### config.mk
export PLATFORM = asap7
export DESIGN_NAME = zsy_key_entry
export DESIGN_NICKNAME = d
export VERILOG_FILES = /design/src/rtl/zsy_pkg.sv /design/src/rtl/zsy_debounce.sv /design/src/rtl/zsy_key_entry.sv
export SDC_FILE = /design/constraint.sdc
export NUM_CORES = 1
export LEC_CHECK = 0
export ABC_CLOCK_PERIOD_IN_PS = 450
export BUFFER_PORTS_ARGS = -buffer_cell BUFx4_ASAP7_75t_R
export CAP_MARGIN = 25
export CORE_MARGIN = 0.75
export CORE_UTILIZATION = 31
export CORNER = TC
export CTS_BUF_LIST = BUFx4_ASAP7_75t_R
export DETAILED_ROUTE_END_ITERATION = 8
export PLACE_DENSITY_LB_ADDON = 0.08
export SLEW_MARGIN = 20
export SYNTH_ARGS = -nofsm -noshare
export SYNTH_HDL_FRONTEND = slang
export SYNTH_SLANG_ARGS = --single-unit
### constraint.sdc
# times in ps, capacitances in fF
create_clock -name CP -period 450 [get_ports CP]
set_clock_uncertainty 10 [all_clocks]
set_input_delay 67.5 -clock CP [delete_from_list [all_inputs] [get_ports CP]]
set_output_delay 67.5 -clock CP [all_outputs]
set_load 1 [all_outputs]
### src/rtl/zsy_pkg.sv
// rtl/zsy_pkg.sv - shared types and constants for the key-entry block
//
// Purpose:
//   Holds the operand-select FSM encoding, the operand width, the wrap
//   limits for the decimal and hex builds, the per-cycle press-event
//   bundle and the operand increment helper.
//
// Ports: none (package).
// Configuration macro used by importers: ZSY_HEX_EN (hex operands 0..15).

package zsy_pkg;

  // Operand width and the largest value an operand may hold per build.
  localparam int OPW = 4;
  localparam logic [OPW-1:0] DEC_MAX = 4'd9;
  localparam logic [OPW-1:0] HEX_MAX = 4'd15;

  typedef logic [OPW-1:0] operand_t;

  // Which operand the INC key currently targets.
  typedef enum logic {
    S_A = 1'b0,
    S_B = 1'b1
  } state_t;

  // One-cycle press events from the three debouncers.
  typedef struct packed {
    logic inc;
    logic sel;
    logic clr;
  } press_t;

  // Increment with wrap to zero once the build's limit has been reached.
  // Using >= keeps the digit legal even if it were ever above the limit.
  function automatic operand_t wrap_inc(input operand_t value, input operand_t limit);
    if (value >= limit) begin
      return '0;
    end
    return value + operand_t'(1);
  endfunction

endpackage

### src/rtl/zsy_debounce.sv
// rtl/zsy_debounce.sv - key synchronizer, debouncer and press-pulse generator
//
// Purpose:
//   Brings one raw asynchronous button into the clock domain through a
//   two-flop synchronizer, filters it with a stability counter and emits a
//   single-cycle registered pulse on each debounced rising edge.
//
// Ports:
//   clk    in   system clock, rising edge
//   rst_n  in   asynchronous active-low reset
//   key    in   raw active-high button
//   press  out  one-cycle pulse per debounced press (registered)
//
// Parameters:
//   DEB_CYCLES  consecutive stable synchronized cycles required (2..65535)

module zsy_debounce #(
  parameter int DEB_CYCLES = 16
) (
  input  logic clk,
  input  logic rst_n,
  input  logic key,
  output logic press
);

  // The counter reaches DEB_CYCLES-1 on the last differing cycle, at which
  // point the level flips; 16 bits cover the largest legal setting.
  localparam logic [15:0] CNT_LAST = 16'(DEB_CYCLES - 1);

  logic        sync1;
  logic        sync2;
  logic        level;
  logic        level_d;
  logic [15:0] cnt;

  always_ff @(posedge clk or negedge rst_n) begin
    if (!rst_n) begin
      sync1   <= 1'b0;
      sync2   <= 1'b0;
      level   <= 1'b0;
      level_d <= 1'b0;
      cnt     <= '0;
      press   <= 1'b0;
    end else begin
      sync1   <= key;
      sync2   <= sync1;
      level_d <= level;
      // Rising edge of the debounced level only; release is silent and a
      // held key cannot retrigger because level stays high.
      press   <= level & ~level_d;

      if (sync2 != level) begin
        if (cnt == CNT_LAST) begin
          level <= sync2;
          cnt   <= '0;
        end else begin
          cnt <= cnt + 16'd1;
        end
      end else begin
        // Any return to the current level is a bounce: start over.
        cnt <= '0;
      end
    end
  end

endmodule

### src/rtl/zsy_key_entry.sv
// rtl/zsy_key_entry.sv - three-button operand entry (A/B digits, select, clear)
//
// Purpose:
//   Debounces the INC, SEL and CLR buttons and maintains two operand
//   digits plus an operand-select FSM. INC bumps the selected digit with
//   wrap, SEL toggles the selection, CLR zeroes everything. UPD pulses for
//   one cycle after every applied press.
//
// Ports:
//   CP       in   system clock, rising edge
//   MR       in   asynchronous active-low reset
//   KEY_INC  in   raw increment button
//   KEY_SEL  in   raw operand-select button
//   KEY_CLR  in   raw clear button
//   A        out  operand A (registered)
//   B        out  operand B (registered)
//   SEL      out  selected operand, 0 = A, 1 = B (registered)
//   UPD      out  one-cycle pulse the cycle after A/B/SEL change (registered)
//
// Parameters:
//   DEB_CYCLES  debounce stability length in cycles (2..65535)
//
// Configuration macro:
//   ZSY_HEX_EN  defined: operands count 0..15; undefined: 0..9 (BCD)

module zsy_key_entry
  import zsy_pkg::*;
#(
  parameter int DEB_CYCLES = 16
) (
  input  logic           CP,
  input  logic           MR,
  input  logic           KEY_INC,
  input  logic           KEY_SEL,
  input  logic           KEY_CLR,
  output logic [OPW-1:0] A,
  output logic [OPW-1:0] B,
  output logic           SEL,
  output logic           UPD
);

`ifdef ZSY_HEX_EN
  localparam operand_t OP_LIMIT = HEX_MAX;
`else
  localparam operand_t OP_LIMIT = DEC_MAX;
`endif

  logic     inc_press;
  logic     sel_press;
  logic     clr_press;
  press_t   ev;

  state_t   state;
  state_t   state_nx;
  operand_t a_q;
  operand_t a_nx;
  operand_t b_q;
  operand_t b_nx;
  logic     pend_q;
  logic     pend_nx;
  logic     upd_q;

  zsy_debounce #(.DEB_CYCLES(DEB_CYCLES)) u_deb_inc (
    .clk   (CP),
    .rst_n (MR),
    .key   (KEY_INC),
    .press (inc_press)
  );

  zsy_debounce #(.DEB_CYCLES(DEB_CYCLES)) u_deb_sel (
    .clk   (CP),
    .rst_n (MR),
    .key   (KEY_SEL),
    .press (sel_press)
  );

  zsy_debounce #(.DEB_CYCLES(DEB_CYCLES)) u_deb_clr (
    .clk   (CP),
    .rst_n (MR),
    .key   (KEY_CLR),
    .press (clr_press)
  );

  assign ev = '{inc: inc_press, sel: sel_press, clr: clr_press};

  // FSM state register.
  always_ff @(posedge CP or negedge MR) begin
    if (!MR) begin
      state <= S_A;
    end else begin
      state <= state_nx;
    end
  end

  // Next state, next operands and the "something was applied" flag.
  // CLR wins outright. INC and SEL together: INC uses the current
  // selection, so the pre-toggle operand is the one that moves.
  always_comb begin
    state_nx = state;
    a_nx     = a_q;
    b_nx     = b_q;
    pend_nx  = 1'b0;

    if (ev.clr) begin
      state_nx = S_A;
      a_nx     = '0;
      b_nx     = '0;
      pend_nx  = 1'b1;
    end else begin
      if (ev.inc) begin
        if (state == S_A) begin
          a_nx = wrap_inc(a_q, OP_LIMIT);
        end else begin
          b_nx = wrap_inc(b_q, OP_LIMIT);
        end
        pend_nx = 1'b1;
      end
      if (ev.sel) begin
        state_nx = (state == S_A) ? S_B : S_A;
        pend_nx  = 1'b1;
      end
    end
  end

  // Operand registers and the update pulse. pend_q marks the cycle in
  // which the new values first appear; UPD follows one cycle later so it
  // is asserted while the display already sees stable values. CLR always
  // sets pend, so UPD fires even when nothing visibly changed.
  always_ff @(posedge CP or negedge MR) begin
    if (!MR) begin
      a_q    <= '0;
      b_q    <= '0;
      pend_q <= 1'b0;
      upd_q  <= 1'b0;
    end else begin
      a_q    <= a_nx;
      b_q    <= b_nx;
      pend_q <= pend_nx;
      upd_q  <= pend_q;
    end
  end

  assign A   = a_q;
  assign B   = b_q;
  assign SEL = (state == S_B);
  assign UPD = upd_q;

endmodule

# After elaboration in Yosys (flattened, before gate mapping)
# Index checks and enable logic that the tools add are counted.
# totals
ff_bits,74
word_cells,81
out_inout_bits,10
input_bits,5
# classes
n_lt_le_gt_ge,2
n_bitwise,6
n_eq_ne,7
n_mux,30
addsub,5
n_reduce_logical,8
# ops
operator,count
16-bit two-way mux,6
16-bit by 1-bit adder with 16-bit output (second input constant),3
16-bit by 4-bit equality test with 1-bit output (second input constant),3
4-bit two-way mux,10
1-bit two-way mux,14
2-bit AND reduction,5
4-bit by 1-bit adder with 4-bit output (second input constant),2
4-bit >= comparator (second input constant),2
2-bit nonzero test,3
1-bit AND,3
1-bit inequality test,3
1-bit inverter,3
2-bit by 1-bit inequality test with 1-bit output (second input constant),1

# Depth between registers and ports, before layout
# Gate-level depths: netlist of the first run.
# logic_depth
ltp_word,9
depth_mapped,5
mapped_depth_nobuf,4

# By module
# A second synthesis of the first run with hierarchy kept.
# unflattened
cells_unflattened,329
area_unflattened_um2,53.509
# by_module_without_submodules
module,cells_per_inst,seq_area_each_um2,instances,area_each_um2
zsy_debounce,88,7.961,3,14.638
zsy_key_entry,65,4.170,1,9.594

# Worst setup path after synthesis of the first run
# Ideal clock, no wire load.
# synth_timing
path_type,register to register
from,register u_deb_clr.cnt[0]
to,register u_deb_clr.cnt[14]
n_path_buf,1
period_less_slack_ps,286.3
slack_ps,163.7
required_time_ps,415.9
stages_incl_launch_ff,6
setup_ps,24.1
arrival_time_ps,252.2
cell_sequence,DFFASRHQNx1 -> OR5x1 -> BUFx6f -> OR4x2 -> OR3x1 -> AOI21x1
# synth_via
elab_chain_len,3
elab_cells_between_ends,4
classes_between,add/sub: 1; eq/ne: 1; mux: 2
# synth_lines
element,line_no,source
"start, declared",zsy_debounce.sv:34,logic [15:0] cnt;
"start signal, assigned",zsy_debounce.sv:57,cnt <= cnt + 16'd1;
16-bit by 1-bit adder with 16-bit output / 16-bit by 4-bit equality test with 1-bit output (equally long branches),"zsy_debounce.sv:57, zsy_debounce.sv:53",
16-bit two-way mux *,zsy_debounce.sv:53,if (cnt == CNT_LAST) begin
16-bit two-way mux *,zsy_debounce.sv:52,if (sync2 != level) begin
# Every way passes the cells marked *; elsewhere a longest branch is shown, timed or not.
# A chain may end at the register's enable or synchronous reset.

# Worst setup path after layout of the first run
# layout_timing
from,register u_deb_sel.cnt[0]
to,register u_deb_sel.cnt[14]
# layout_via
elab_chain_len,3
elab_cells_between_ends,4
classes_between,add/sub: 1; eq/ne: 1; mux: 2
# layout_lines
element,line_no
"start, declared",zsy_debounce.sv:34
"start signal, assigned",zsy_debounce.sv:57
16-bit by 1-bit adder with 16-bit output / 16-bit by 4-bit equality test with 1-bit output (equally long branches),"zsy_debounce.sv:57, zsy_debounce.sv:53"
16-bit two-way mux *,zsy_debounce.sv:53
16-bit two-way mux *,zsy_debounce.sv:52
# Marked as above.

==> results.json, run 1 <==
{
  "cts_tree": "done",
  "synth_top_area_frac": 0.549,
  "drc": 0,
  "die-area_um2": 206,
  "pwr-share-seq": 0.465,
  "cts_buffer_depth": 2,
  "yosysSeqAreaShare": 0.549,
  "grt_usage": 0.0502,
  "yosys_warnings": 1,
  "synth_area_um2": 51.1,
  "dr.pass1.iters": 3,
  "n_antenna_cell": 0,
  "grt_max_degree": 75,
  "yosysMostFrequentCell": "DFFASRHQNx1",
  "dr.first_iter.drc_count": 89,
  "clockRootBuffer": "BUFx4",
  "async_flop_share": 1.00,
  "ys_ff_latch": 74,
  "post_drt_wl_per_cell_um": 1.58,
  "grt_pass1_wl_um": 1340,
  "overflow": 0,
  "viasPerCell": 6.38,
  "hold_ws_ps": 6.06,
  "comb_power_share": 0.076,
  "hp-class": "in -> async",
  "rows": 47,
  "fin_crit_sh": 0.679,
  "yosys.cell_types.count": 25,
  "crit_path_end_kind": "register",
  "max_cap_violations": 0,
  "synthTopCellsByArea": "DFFASRHQNx1 (55%), AND3x1 (6.0%), NAND2x1 (5.5%)",
  "switchingPower_uw": 86.1,
  "synthFlopType": "DFFASRHQNx1",
  "worstMarginPinSlew_ps": 267,
  "die_y_um": 14.3,
  "cts_hold_buf": 3,
  "crit_path_start_kind": "register",
  "dp_hpwl_um": 517,
  "final.setup.tns_ps": 0,
  "final_cells": 507,
  "cts.sinks": 74,
  "io_pins": 15,
  "swShare": 0.337,
  "worst-path-max-fanout": 10,
  "crit_type": "reg -> reg",
  "fin_area_um2": 59.1,
  "power_frac_clock": 0.459,
  "r2r-start": "u_deb_sel.cnt[0]$_DFF_PN0_",
  "final_nets": 413,
  "first_global_vias": 2868,
  "internal_power_uw": 169,
  "crit_start": "u_deb_sel.cnt[0]$_DFF_PN0_",
  "ir_drop_v": 0.00118,
  "synth_common_cells": "DFFASRHQNx1 (74), AND3x1 (35), NAND2x1 (32)",
  "die_w_um": 14.3,
  "core-area_um2": 162,
  "place_inst": 488,
  "synth_cells": 320,
  "drive_gt1_frac": 0.194,
  "htree_levels": 3,
  "placed_cell_area_um2": 57.4,
  "status": "finished clean",
  "crit_arrival_ps": 345,
  "globalplace.congestion": 0.525,
  "cts_resized": 0,
  "pwr_density_cell_nw_per_um2": 4320,
  "p_leak_uw": 0.0401,
  "area_growth_pct": 15.7,
  "place.port_buffers": 14,
  "fillers": 813,
  "avgSynthCellArea_um2": 0.160,
  "start_util": 0.315,
  "rsz0062_at_grt": "false",
  "clk_pin_slew_ps": 24,
  "postCtsSetupBuffers": 0,
  "fmax_mhz": 3270,
  "period_minus_slack_ps": 306,
  "antenna_left": 0,
  "synth_top_area_cell": "DFFASRHQNx1",
  "wl_um": 803,
  "slew_viol_final": 0,
  "insertion_delay_ps": 64,
  "cts_inserted_buffers": 9,
  "finalSetupViolCount": 0,
  "via_count": 3234,
  "relSlewSlack": 0.166,
  "crit_required_ps": 489,
  "final-hold-violation-count": 0
}
registers in the layout, indices dropped and copies added, names as in the netlist, 4 cells and up:
signal         flops
u_deb_sel.cnt     16
u_deb_clr.cnt     16
A                  4
B                  4
u_deb_inc.cnt     16
logic make-up after synthesis:
group,synth area share
flip-flops,0.549
AO/OA/AOI/OAI,0.0862
AND/OR/NAND/NOR,0.284
other,0.000856
XOR/XNOR,0.0377
buffers and inverters,0.0425
path summary, 6_finish.rpt:
| check | endpoint | slack, ps | cells past startpoint |
|---|---|---|---|
| worst min-delay path | u_deb_clr.cnt[9]$_DFF_PN0_ | 6 | 1 |
| worst max-delay path | u_deb_sel.cnt[14]$_DFF_PN0_ | 144 | 4 |
| worst max register to register | u_deb_sel.cnt[14]$_DFF_PN0_ | 144 | 4 |
| min in group CP | u_deb_sel.sync1$_DFF_PN0_ | 17 | 2 |
| worst min register to register | u_deb_clr.sync2$_DFF_PN0_ | 36 | 1 |
| max in group asynchronous | u_deb_clr.cnt[3]$_DFF_PN0_ | 339 | 1 |
routing by layer:
metal | up-vias | wire length (um) | track usage
M1 | 1230 | - | -
M7 | - | 0 | 0
M5 | 0 | 20 | 0.0224
M2 | 1895 | 373 | 0.122
M6 | 0 | 0 | 0
M3 | 89 | 369 | 0.0896
M4 | 20 | 39 | 0.0141
metrics by stage:
step	total power, uW	worst slack (ps)	util
6_report	256	144	0.364
5_1_grt	268	135	0.364
4_1_cts	259	145	0.364
3_5_place_dp	142	145	0.354
3_3_place_gp	141	148	0.354
2_1_floorplan	135	164	-
power by group through the flow:
stage               Clock (uW)  Combinational (uW)  Sequential (uW)
floorplan                    0                13.2              122
global placement             0                18.9              122
detailed placement           0                19.0              123
CTS                        121                19.5              119
global route               128                20.9              119
finish                     117                19.3              119
layout by cell type, fill, tap and decap left out, types with 16 or more instances in the layout:
| master | synthesis | final |
|---|---|---|
| DFFASRHQNx1 | 74 | 74 |
| TIEHIx1 | 1 | 74 |
| AND3x1 | 35 | 35 |
| NAND2x1 | 32 | 32 |
| INVx1 | 26 | 26 |
| BUFx4 | 0 | 25 |
| OR3x1 | 18 | 18 |
| OAI21x1 | 18 | 18 |
| AND2x2 | 17 | 17 |
| OR4x1 | 16 | 16 |
critical path, stage by stage (launching register included):
cell	delay, ps
DFFASRHQNx1	80
OR5x1	82
OR4x1	59
XOR2x2	40
AND2x2	19
layout make-up:
cell class | instances | area [um^2] | share of cell area
Clock buffer | 11 | 1.12 | 0.0190
Clock inverter | 5 | 0.365 | 0.00616
Inverter | 26 | 1.14 | 0.0192
Multi-Input combinational cell | 206 | 20.8 | 0.352
Sequential cell | 74 | 28.1 | 0.474
Tap cell | 94 | 2.74 | 0.0464
Tie cell | 74 | 3.24 | 0.0547
Timing Repair Buffer | 17 | 1.65 | 0.0279
(Power assumes the default switching activity.)
==> run 2: changes to the inputs <==
Settings changed: ABC_AREA from default to 1, ABC_CLOCK_PERIOD_IN_PS 450 to 280.
Clock period 450 ps to 280 ps, I/O delays scaled along.
==> run 2 against run 1 <==
Die area up 19%. Final cell count up 31%. Largest cell class is now multi-input combinational cells. Clock power up 70%. Global-route usage up 0.31 points.
==> results.json, run 2 <==
{
  "status": "finished clean",
  "dr_wl_m3_um": 464,
  "final.setup.tns_ps": 0,
  "cts.sinks": 74,
  "n_antenna_cell": 0,
  "grt_usage": 0.0533,
  "grt_pass1_wl_um": 1670,
  "reg2reg_depth": 5,
  "grt_max_degree": 75,
  "synthFlopType": "DFFASRHQNx1",
  "cts_resized": 0,
  "fmax_mhz": 4080,
  "post-route-util": 0.360,
  "avgSynthCellArea_um2": 0.137,
  "die_w_um": 15.6,
  "ys_ff_latch": 74,
  "viasPerCell": 5.62,
  "crit_required_ps": 228,
  "synth_area_um2": 62.0,
  "core-area_um2": 198,
  "m2_length_um": 466,
  "rows": 52,
  "dp_hpwl_um": 704,
  "worst-path-max-fanout": 4,
  "overflow": 0,
  "wl_um": 989,
  "synth_top_area_frac": 0.452,
  "clk_pin_slew_ps": 27,
  "cts_buffer_depth": 2,
  "drc": 0,
  "globalplace.congestion": 0.539,
  "ir_drop_v": 0.00192,
  "total_power_uw": 432,
  "synth_cells": 452,
  "rsz0062_at_grt": "false",
  "yosysMostFrequentCell": "NOR2x1",
  "first_global_vias": 3519,
  "area_growth_pct": 14.9,
  "fin_crit_sh": 0.876,
  "cts_inserted_buffers": 9,
  "yosysSeqAreaShare": 0.452,
  "async_flop_share": 1.00,
  "relSlewSlack": 0.338,
  "max_cap_violations": 0,
  "crit_type": "reg -> out",
  "post_drt_wl_per_cell_um": 1.49,
  "crit_path_start_kind": "register",
  "crit_arrival_ps": 193,
  "htree_levels": 3,
  "cts_tree": "done",
  "insertion_delay_ps": 65,
  "dr_wl_m4_um": 35,
  "final_nets": 558,
  "dr.first_iter.drc_count": 75,
  "crit_path_end_kind": "output port",
  "place.port_buffers": 14,
  "largestRegisters": "u_deb_clr.cnt: 16 flops, u_deb_inc.cnt: 16 flops, u_deb_sel.cnt: 16 flops",
  "period_minus_slack_ps": 245,
  "dr.pass1.iters": 2,
  "die_y_um": 15.6,
  "drive_gt1_frac": 0.163,
  "antenna_left": 0,
  "final_common_cell": "NOR2x1",
  "yosys.cell_types.count": 25,
  "final-hold-violation-count": 0,
  "yosys_warnings": 1,
  "synthTopCellsByArea": "DFFASRHQNx1 (45%), NOR2x1 (14%), NAND2x1 (9.0%)",
  "synth_top_area_cell": "DFFASRHQNx1",
  "final_cell_mix": "NOR2x1 (99), DFFASRHQNx1 (74), TIEHIx1 (74), NAND2x1 (64), INVx1 (62)",
  "hp-class": "in -> async",
  "clockRootBuffer": "BUFx4",
  "start_util": 0.314,
  "finalSetupViolCount": 0,
  "synth_common_cells": "NOR2x1 (99), DFFASRHQNx1 (74), NAND2x1 (64)",
  "die-area_um2": 245,
  "io_pins": 15,
  "p_leak_uw": 0.0458,
  "via_count": 3720,
  "slew_viol_final": 0,
  "worstMarginPinSlew_ps": 212,
  "pwr_density_cell_nw_per_um2": 6060
}
-- run 2: critical path, cell delays in order, from the launching register on --
cell         delay, ps
DFFASRHQNx1         77
INVx1               23
BUFx4               29
-- run 2: stage by stage --
step | cell area, um^2 | cells | hold slack, ps | setup slack (ps)
final | 71.3 | 662 | 3.14 | 34.8
after global routing | 71.3 | 662 | 0.660 | 23.8
after CTS | 71.2 | 661 | 0.263 | 30.0
after detailed placement | 69.3 | 639 | 37.3 | 40.3
after global placement | 69.3 | 639 | 37.3 | 41.6
after floorplan | 65.2 | 525 | 10.8 | 53.5
-- run 2: per-layer routing --
metal	part of all wire	GRT usage	vias up
M1	-	-	1517
M2	0.47	0.132	2104
M3	0.47	0.0979	76
M4	0.035	0.0134	23
M5	0.023	0.0190	0
M6	0	0	0
M7	0	0	-
-- run 2: kinds of logic (layout without fill, tap and decap cells) --
logic type / Yosys count / count (layout) / share of synthesized area
buf+inv: 70 / 103 / 0.0550
compound gates: 71 / 71 / 0.120
other cells: 1 / 74 / 0.000705
simple gates: 228 / 228 / 0.351
flops: 74 / 74 / 0.452
xor+xnor: 8 / 8 / 0.0207
-- run 2: final timing paths --
kind	startpoint	endpoint	slack, ps
worst min-delay path	MR	A[0]$_DFFE_PN0P_	3
min in group CP	KEY_CLR	u_deb_clr.sync1$_DFF_PN0_	7
max in group asynchronous	MR	u_deb_sel.cnt[8]$_DFF_PN0_	191
worst max-delay path	B[0]$_DFFE_PN0P_	B[0]	35
worst min register to register	pend_q$_DFF_PN0_	UPD$_DFF_PN0_	36
worst max register to register	u_deb_clr.cnt[4]$_DFF_PN0_	u_deb_clr.cnt[9]$_DFF_PN0_	35
-- run 2: what timing repair did --
action / 4_1_cts / 5_1_grt
hold buffers: 6 / 1
setup buffers: 0 / 0
endpoints found under the hold margin: 3 / 1
endpoints found under the setup margin: 0 / 0
-- run 2: power breakdown --
group | leakage (uW) | total, uW | switching [uW] | internal [uW]
clock | 0.00178 | 199 | 124 | 74.5
combinational | 0.0333 | 41.4 | 27.0 | 14.3
sequential | 0.0108 | 192 | 6.75 | 185
-- run 2: final cells by class --
type	count	area, um^2
fillers	1010	127
multi-input cells	307	30.5
flip-flops and latches	74	28.1
tie cells	74	3.24
well taps	104	3.03
inverters	65	2.89
repair buffers	22	2.03
clock buffers	10	1.02
clock inverters	6	0.510
